$ cat src/rtl/rf_wb_queue.sv
// Writeback queue: buffers ALU and load results in order and drains one per cycle
// onto the register-file write port, with pending-write lookup for two source registers.
module rf_wb_queue #(
  parameter int ADDR_SIZE = 5,
  parameter int WORD_SIZE = 64,
  parameter int DEPTH     = 4
) (
  input  logic                     clk,
  input  logic                     rst,
  input  logic                     alu_valid,
  input  logic [ADDR_SIZE-1:0]     alu_rd,
  input  logic [WORD_SIZE-1:0]     alu_data,
  output logic                     alu_ready,
  input  logic                     mem_valid,
  input  logic [ADDR_SIZE-1:0]     mem_rd,
  input  logic [WORD_SIZE-1:0]     mem_data,
  output logic                     mem_ready,
  output logic                     RegWrite,
  output logic [ADDR_SIZE-1:0]     wr_add,
  output logic [WORD_SIZE-1:0]     wr_data,
  input  logic [ADDR_SIZE-1:0]     chk_rs1,
  input  logic [ADDR_SIZE-1:0]     chk_rs2,
  output logic                     pend1,
  output logic                     pend2,
  output logic [$clog2(DEPTH):0]   count
);

  localparam int PW = $clog2(DEPTH);
  localparam int CW = PW + 1;

  logic [ADDR_SIZE-1:0] rd_mem_q   [DEPTH];
  logic [WORD_SIZE-1:0] data_mem_q [DEPTH];

  logic [PW-1:0]        rd_ptr_q, rd_ptr_d;
  logic [PW-1:0]        wr_ptr_q, wr_ptr_d;
  logic [PW-1:0]        alu_slot;
  logic [CW-1:0]        count_q, count_d;
  logic [CW-1:0]        free;
  logic                 reg_write_q;
  logic [ADDR_SIZE-1:0] wr_add_q;
  logic [WORD_SIZE-1:0] wr_data_q;

  logic                 mem_push, alu_push, pop;
  logic [DEPTH-1:0]     match1, match2;

  // Free space uses the registered count only; the pop happening this cycle is not credited.
  assign free      = CW'(DEPTH) - count_q;
  assign mem_ready = rst & (free != '0);
  assign alu_ready = rst & ((free >= CW'(2)) | ((free != '0) & !mem_valid));

  // Writes to x0 complete the handshake but are dropped.
  assign mem_push  = mem_valid & mem_ready & (mem_rd != '0);
  assign alu_push  = alu_valid & alu_ready & (alu_rd != '0);
  assign pop       = (count_q != '0);

  assign alu_slot  = wr_ptr_q + PW'(mem_push);
  assign wr_ptr_d  = wr_ptr_q + PW'(mem_push) + PW'(alu_push);
  assign rd_ptr_d  = rd_ptr_q + PW'(pop);
  assign count_d   = count_q + CW'(mem_push) + CW'(alu_push) - CW'(pop);

  always_ff @(posedge clk) begin
    if (mem_push) begin
      rd_mem_q[wr_ptr_q]   <= mem_rd;
      data_mem_q[wr_ptr_q] <= mem_data;
    end
    if (alu_push) begin
      rd_mem_q[alu_slot]   <= alu_rd;
      data_mem_q[alu_slot] <= alu_data;
    end
  end

  always_ff @(posedge clk) begin
    if (!rst) begin
      rd_ptr_q    <= '0;
      wr_ptr_q    <= '0;
      count_q     <= '0;
      reg_write_q <= 1'b0;
      wr_add_q    <= '0;
      wr_data_q   <= '0;
    end else begin
      rd_ptr_q    <= rd_ptr_d;
      wr_ptr_q    <= wr_ptr_d;
      count_q     <= count_d;
      reg_write_q <= pop;
      if (pop) begin
        wr_add_q  <= rd_mem_q[rd_ptr_q];
        wr_data_q <= data_mem_q[rd_ptr_q];
      end
    end
  end

  // An entry is live when its distance from the head is below the occupancy.
  generate
    for (genvar gi = 0; gi < DEPTH; gi++) begin : g_lookup
      logic [PW-1:0] offset;
      logic          live;
      assign offset     = PW'(gi) - rd_ptr_q;
      assign live       = ({1'b0, offset} < count_q);
      assign match1[gi] = live & (rd_mem_q[gi] == chk_rs1);
      assign match2[gi] = live & (rd_mem_q[gi] == chk_rs2);
    end
  endgenerate

  // The registered write still counts as pending: the register file commits it at cycle end.
  assign pend1 = rst & (chk_rs1 != '0) & ((|match1) | (reg_write_q & (wr_add_q == chk_rs1)));
  assign pend2 = rst & (chk_rs2 != '0) & ((|match2) | (reg_write_q & (wr_add_q == chk_rs2)));

  assign RegWrite = reg_write_q;
  assign wr_add   = wr_add_q;
  assign wr_data  = wr_data_q;
  assign count    = count_q;

endmodule
$ cat config.mk
export PLATFORM = asap7
export DESIGN_NAME = rf_wb_queue
export DESIGN_NICKNAME = d
export VERILOG_FILES = /design/src/rtl/rf_wb_queue.sv
export SDC_FILE = /design/constraint.sdc
export NUM_CORES = 1
export LEC_CHECK = 0
export BUFFER_PORTS_ARGS = -buffer_cell BUFx2_ASAP7_75t_R
export CORE_MARGIN = 1
export CORE_UTILIZATION = 40
export CORNER = TC
export DETAILED_ROUTE_END_ITERATION = 8
export GPL_ROUTABILITY_DRIVEN = 0
export PLACE_DENSITY = 0.57
export SYNTH_ARGS = -nofsm -noshare
export SYNTH_HDL_FRONTEND = slang
export SYNTH_SLANG_ARGS = --single-unit
$ cat constraint.sdc
# times in ps, capacitances in fF
create_clock -name clk -period 1070 [get_ports clk]
set_input_delay 160.5 -clock clk [delete_from_list [all_inputs] [get_ports clk]]
set_output_delay 160.5 -clock clk [all_outputs]
set_load 0.5 [all_outputs]
; Word-level counts from Yosys, hierarchy flattened
; Memory sizes are Yosys's and may differ from the RTL's. A register that Yosys moved wholly into a read port is not among the register bits.
; Cells that the tools add are included.
[word_totals]
ff_bits = 8
mem_bits_rw = 276
input_bits = 152
out_inout_bits = 77
wordCells = 71
memories = 2
[classes]
addsub = 11
order_cmp = 5
n_eq_ne = 10
muxes = 4
bitwise = 24
reduce_logical = 11
[memory_table]
columns = memory, depth, word_bits, read_ports, rd_ports_with_merged_regs, wr, line
row1 = data_mem_q, 4, 64, 1, 1, 2, 32  ; logic [WORD_SIZE-1:0] data_mem_q [DEPTH];
row2 = rd_mem_q, 4, 5, 5, 1, 2, 31  ; logic [ADDR_SIZE-1:0] rd_mem_q [DEPTH];
[ops]
columns = op, count
row1 = $eq A5 B5 Y1, 10
row2 = $and A1 B1 Y1, 21
row3 = $reduce_bool A5 Y1, 4
row4 = $lt A2 B3 Y1, 4
row5 = $reduce_or A4 Y1, 2
row6 = $add A2 B1 Y2, 3
row7 = $add A3 B1 Y3, 2
row8 = $reduce_bool A3 Y1, 2
row9 = $mux W1, 4
row10 = $sub A1 B2 Y2 const A, 2
row11 = $sub A2 B2 Y2 const A, 2
row12 = $ge A3 B2 Y1 const B, 1
row13 = $logic_not A1 Y1, 3
row14 = $or A1 B1 Y1, 3
row15 = $sub A3 B1 Y3, 1
row16 = $sub A3 B3 Y3 const A, 1

; Depth between registers and ports, before layout
; Gate-level depths: netlist (run 1).
[depth]
word_depth = 9
mapped_depth = 16
depth_no_buf = 10

; Worst setup path before layout (run 1)
; OpenSTA, ideal clock, no wires.
[synth_timing]
path_kind = in2reg
startpoint = input mem_rd[4]
endpoint = memory data_mem_q[1][53]
setup_time_ps = 20.1
t_arrival_ps = 586.9
t_required_ps = 1049.9
path_slack_ps = 463.0
cell_stages = 15
n_path_buf = 6
path_cell_list = OR5x1 > OA211x2 > BUFx6f > BUFx3 > BUFx2 > INVx1 > FAx1 > BUFx2 > AND2x2 > AND3x1 > NAND3x1 > BUFx2 > BUFx2 > OR3x1 > OA211x2
[synth_rtl]
columns = item, line
row1 = from (decl), 15  ; input logic [ADDR_SIZE-1:0] mem_rd,
row2 = to (decl), 32

==> impl_metrics.py, run 1 <==
metrics = {
    "cts": {
        "tritoncts": "built",
        "root_buffer": "BUFx8",
        "insertion_delay_ps": 96,
        "clk_pin_slew_worst_paths_ps": 17,
        "htree_levels": 1,
        "cts_resized": 0,
        "clock_path_buffers": 3,
        "clock_sinks": 353,
        "cts_setup_buffers": 0,
        "hold_buffers": 0,
        "cts_buffers": 22,
    },
    "power": {
        "irDropWorstVdd_mv": 2.68,
        "clkPwrFrac_pct": 15.0,
        "p_sw_uw": 796,
        "p_int_uw": 1520,
        "p_leak_uw": 0.261,
        "p_comb_share_pct": 47.0,
        "switching_share_pct": 34.4,
        "seq_power_share_pct": 38.0,
        "pwr_density_cell_nw_per_um2": 7090,
    },
    "route": {
        "via_count": 23600,
        "via_per_inst": 8.90,
        "final_antenna_net_count": 0,
        "drt_pass1_iterations": 4,
        "drc": 0,
        "first_iter_violations": 465,
        "drt_wl_total_mm": 9.08,
        "detail_route.wl_per_cell_um": 3.42,
    },
    "floorplanning": {
        "fp.dieW_um": 29.8,
        "rows": 102,
        "coreArea_um2": 763,
        "ios": 229,
        "die-area_um2": 887,
        "initial_core_util_pct": 40.5,
        "die_y_um": 29.8,
    },
    "synthesis": {
        "syn_area_per_cell_um2": 0.131,
        "yosys-top-cells-count": "DFFHQNx1, OA211x2, AO21x1, INVx1, BUFx2",
        "yosysTopAreaCell": "DFFHQNx1",
        "ys.flop_type": "DFFHQNx1",
        "syn_inst": 2353,
        "synth_top_area_share_pct": 33.3,
        "synth.most_common_cell": "DFFHQNx1",
        "yosysSeqAreaShare_pct": 33.3,
        "synth_area_leaders": "DFFHQNx1, OA211x2, AO211x2",
        "ys.warnings.count": 1,
        "synth_cell_types": 35,
        "ys_ff_latch": 353,
        "async_flop_share_pct": 0,
        "syn-num-nets": 2508,
        "synthesis.area_um2": 309,
    },
    "timing": {
        "worst_pin_slew_ps": 382,
        "fin_ws_ps": 332,
        "slew_headroom_pct": -19.3,
        "rsz0062_at_grt": "false",
        "final-hold-violation-count": 0,
        "finalSetupTns_ps": 0,
        "period_share_pct": 68.9,
        "maxSlewViolCount": 44,
        "setup_viol": 0,
        "period_minus_slack_ps": 738,
        "max_freq_mhz": 1360,
        "clock_skew_ps": 10.9,
    },
    "placed_design": {
        "dp_slack_ps": 280,
        "post-dp-hpwl_mm": 5.34,
        "io_buffers": 228,
    },
    "global_routing": {
        "grt_pass1_wl_mm": 13.1,
        "grt_pass1_vias": 21100,
        "grt_usage_pct": 11.8,
        "grt_max_degree": 127,
        "grt_overflow": 0,
    },
    "final_layout": {
        "fillCellCount": 3791,
        "multi_input_area_um2": 176,
        "n_antenna_cell": 0,
        "fin_nets": 2539,
        "layout-drive-gt1-share_pct": 42.1,
        "syn2layout_area_growth_pct": 5.70,
        "ff_latch_area_um2": 103,
    },
    "worst_setup_path": {
        "timing.rr.start": "count[2]",
        "crit_required_ps": 1148,
        "critPathLaunchType": "flip-flop",
        "timing.rr.end": "data_mem_q[0][41]",
        "critPathCaptureType": "flip-flop",
        "critPathLaunch": "count[2]",
        "worstPathArrival_ps": 815,
        "reg2reg_slack_ps": 332,
        "worst-setup-path-type": "flip-flop to flip-flop",
        "ff2ff_path_depth": 6,
        "path_max_fanout": 49,
    },
    "run": {
        "cap_violations": 0,
    },
    "hold_path": {
        "min_to": "wr_data[5]",
        "hp-start": "wr_data[5]",
        "hold_path.class": "flip-flop to flip-flop",
        "whs_path_depth": 2,
    },
    "outcome": {
        "status": "finished, violations left",
        "violations": "slew limit",
    },
}
[registers in the layout (all words and copies together) (netlist names)]
register	cells
RegWrite	1
count	3
data_mem_q	256
rd_mem_q	20
rd_ptr_q	2
wr_add	5
wr_data	64
wr_ptr_q	2
[power groups by stage]
| stage | clock network [uW] | logic (uW) | registers, uW |
|---|---|---|---|
| floorplan | 0 | 969 | 862 |
| global placement | 0 | 1070 | 894 |
| detailed placement | 0 | 1080 | 895 |
| CTS | 348 | 1080 | 880 |
| global route | 359 | 1140 | 890 |
| finish | 346 | 1090 | 880 |
[placed cells by master, fill, tap and decap left out, types with 3 or more instances in the layout]
cell type	synthesis	layout
AND2x2	17	17
AND3x1	5	5
AO211x2	138	138
AO21x1	251	251
AO221x1	37	37
AOI21x1	107	107
BUFx10	0	5
BUFx16f	0	20
BUFx2	220	231
BUFx24	0	3
BUFx3	17	29
BUFx4f	4	5
BUFx6f	15	6
BUFx8	0	3
DFFHQNx1	353	350
FAx1	3	3
INVx1	223	220
INVx2	0	3
NAND2x1	177	177
NAND3x2	3	3
NOR2x1	38	38
OA211x2	312	312
OA21x2	176	176
OAI21x1	3	3
OR2x2	3	3
OR3x1	175	175
OR4x1	3	3
OR5x1	12	12
XNOR2x2	46	46
[through the flow]
stage,util [%],total power [uW],std cells,hold slack [ps],instance area (um^2)
final,42.8,2320,2656,75.2,326
after global routing,42.8,2390,2656,77.7,326
after CTS,42.8,2310,2656,76.0,326
after detailed placement,41.4,1980,2616,75.7,316
after global placement,41.4,1970,2616,75.7,316
after floorplan,-,1830,2353,74.9,309
[worst max path at each step]
stage,endpoint,slack (ps)
2_1_floorplan,data_mem_q[1][53],463
3_3_place_gp,data_mem_q[0][39],281
3_5_place_dp,data_mem_q[0][38],280
4_1_cts,data_mem_q[0][33],353
5_1_grt,data_mem_q[0][38],318
6_report,data_mem_q[0][41],332
[per-layer routing]
metal	up-vias	global-route usage, %	part of all wire, %	routed length, um
M7	-	0	0	0
M6	0	0	0	0
M5	0	2.08	2.5	228
M4	198	2.65	10	926
M3	1668	23.8	47	4290
M2	13300	28.8	40	3640
M1	8444	-	-	-
[area by class of cell]
| class | instances | share of cell area (%) |
|---|---|---|
| timing repair buffer | 263 | 6.14 |
| clock inverter | 1 | 0.0313 |
| sequential | 353 | 31.6 |
| inverter | 223 | 3.00 |
| tap | 256 | 2.29 |
| multi-input combinational | 1521 | 53.9 |
| clock buffer | 39 | 3.09 |
[cell families after synthesis]
family / Yosys count / share of synthesized area, %
adder cells (fa/ha/maj): 5 / 0.283
AND/OR/NAND/NOR: 436 / 12.7
XOR/XNOR: 48 / 2.50
buffers and inverters: 479 / 9.70
AO/OA/AOI/OAI: 1032 / 41.4
flip-flops: 353 / 33.3
[worst max-delay path: stages, from the launching register on]
cell      delay, ps
DFFHQNx2        146
OA211x2         115
BUFx3            95
NAND3x2          62
AOI21x1         108
BUFx3            95
OA21x2           46
(Power assumes the default switching activity.)
==> run 2, diff against run 1 <==
- PLACE_DENSITY: 0.57 -> 0.6
- clock period: 1070 -> 610 ps (I/O delays scaled with it)
==> run 2 against run 1 <==
  * The flow now finishes without violations
  * Final cell count up 0.30%
  * Hold slack lost 46 ps
  * Clock power rose by 68%
  * Design area grew 0.33%
  * Critical path type is now flip-flop to primary output
  * Global-route usage barely moved
==> impl_metrics.py, run 2 (same netlist as run 1, synthesis figures left out) <==
metrics = {
    "outcome": {
        "status": "complete, no violations",
    },
    "timing": {
        "max_freq_mhz": 1890,
        "slew_headroom_pct": 21.6,
        "whs_ps": 29.7,
        "worst_pin_slew_ps": 251,
        "period_share_pct": 86.5,
        "final-hold-violation-count": 0,
        "finalSetupTns_ps": 0,
        "maxSlewViolCount": 0,
        "clock_skew_ps": 10.4,
        "period_minus_slack_ps": 528,
        "rsz0062_at_grt": "false",
        "setup_viol": 0,
    },
    "cts": {
        "clk_pin_slew_worst_paths_ps": 21,
        "tritoncts": "built",
        "cts_buffers": 22,
        "clock_sinks": 353,
        "root_buffer": "BUFx8",
        "insertion_delay_ps": 96,
        "cts_setup_buffers": 0,
        "htree_levels": 1,
        "hold_buffers": 0,
        "cts_resized": 0,
        "clock_path_buffers": 3,
    },
    "global_routing": {
        "grtUsagem4_pct": 2.72,
        "use_m2_pct": 27.9,
        "grtUsagem3_pct": 24.2,
        "grt_overflow": 0,
        "grt-busiest-layer": "M2",
        "grt_pass1_wl_mm": 13.1,
        "grt_pass1_vias": 21100,
        "grt_usage_pct": 11.8,
        "grt_max_degree": 196,
    },
    "power": {
        "seq_power_share_pct": 37.6,
        "irDropWorstVdd_mv": 4.17,
        "switching_share_pct": 34.6,
        "p_comb_share_pct": 48.0,
        "p_int_uw": 2640,
        "pwr_density_cell_nw_per_um2": 12300,
        "p_leak_uw": 0.263,
        "p_sw_uw": 1400,
        "clkPwrFrac_pct": 14.4,
    },
    "worst_setup_path": {
        "critPathLaunchType": "flip-flop",
        "crit_required_ps": 519,
        "timing.rr.start": "count[0]",
        "reg2reg_slack_ps": 97,
        "critPathLaunch": "count[1]",
        "worstPathCellList": "BUFx3, AND2x2, OA221x2, OR4x1, OA211x2, AOI21x1, BUFx2",
        "worstPathArrival_ps": 436,
        "max_stage_delay_ps": 76,
        "ff2ff_path_depth": 6,
        "path_max_fanout": 37,
        "critical_path.slowest_cell": "AND2x2",
        "timing.rr.end": "data_mem_q[0][38]",
        "worst-setup-path-type": "flip-flop to primary output",
        "critPathCaptureType": "primary output",
    },
    "final_layout": {
        "layout_commonest_cell": "DFFHQNx1",
        "n_antenna_cell": 0,
        "fin_nets": 2547,
        "ff_latch_area_um2": 103,
        "layout-drive-gt1-share_pct": 42.3,
        "largest_reg_flops": 256,
        "multi_input_area_um2": 176,
        "syn2layout_area_growth_pct": 6.05,
        "top_register": "data_mem_q",
        "fillCellCount": 3712,
        "fin_util_pct": 42.9,
        "layout_common_cells": "DFFHQNx1, OA211x2, AO21x1",
    },
    "hold_path": {
        "min_to": "data_mem_q[1][17]",
        "hold_path.class": "primary input to flip-flop",
        "whs_path_depth": 2,
        "hp-start": "mem_data[17]",
    },
    "route": {
        "drt_pass1_iterations": 6,
        "via_count": 24000,
        "via_per_inst": 9.01,
        "detail_route.wl_per_cell_um": 3.40,
        "drt_wl_total_mm": 9.07,
        "first_iter_violations": 636,
        "drc": 0,
        "final_antenna_net_count": 0,
    },
    "floorplanning": {
        "fp.dieW_um": 29.8,
        "die-area_um2": 887,
        "ios": 229,
        "die_y_um": 29.8,
        "initial_core_util_pct": 40.5,
        "coreArea_um2": 763,
        "rows": 102,
    },
    "run": {
        "cap_violations": 0,
    },
    "placed_design": {
        "io_buffers": 228,
        "post-dp-hpwl_mm": 5.27,
    },
}
==> run 2: layout make-up <==
class	instances	area share, %
clock inverter	4	0.183
sequential	353	31.5
tap	256	2.28
clock buffer	36	2.81
timing repair buffer	271	6.56
multi-input combinational	1521	53.7
inverter	223	2.99
==> run 2: per-stage QoR <==
step	power, uW	cell area, um^2	std cells	setup slack (ps)
CTS	4040	327	2663	80.9
finish	4040	327	2664	82.1
global route	4170	327	2664	69.8
global placement	3450	317	2623	69.6
detailed placement	3470	317	2623	62.8
floorplan	3210	309	2353	72.0
==> run 2: critical path, delay by kind of cell (launching register included) <==
kind	cells	cell delay [ps]
flops	1	55
simple gates	2	110
buf+inv	2	54
compound gates	3	120
==> run 2: power by group through the flow <==
stage / clock network (uW) / logic (uW) / registers (uW)
floorplan: 0 / 1700 / 1510
global placement: 0 / 1900 / 1550
detailed placement: 0 / 1920 / 1550
CTS: 583 / 1930 / 1520
global route: 603 / 2030 / 1540
finish: 582 / 1940 / 1520
==> run 2: how the worst max path moves through the flow <==
stage	to	slack, ps	cells after the start
after CTS	pend1	81	7
after floorplan	data_mem_q[1][53]	72	15
after global placement	data_mem_q[0][38]	70	8
after global routing	pend1	70	6
final	pend1	82	7
after detailed placement	data_mem_q[0][36]	63	8
==> run 2: routing by layer <==
| metal | wire (um) | up-vias |
|---|---|---|
| M5 | 277 | 4 |
| M3 | 4360 | 1698 |
| M4 | 995 | 200 |
| M6 | 3 | 0 |
| M1 | - | 8460 |
| M2 | 3440 | 13600 |
| M7 | 0 | - |
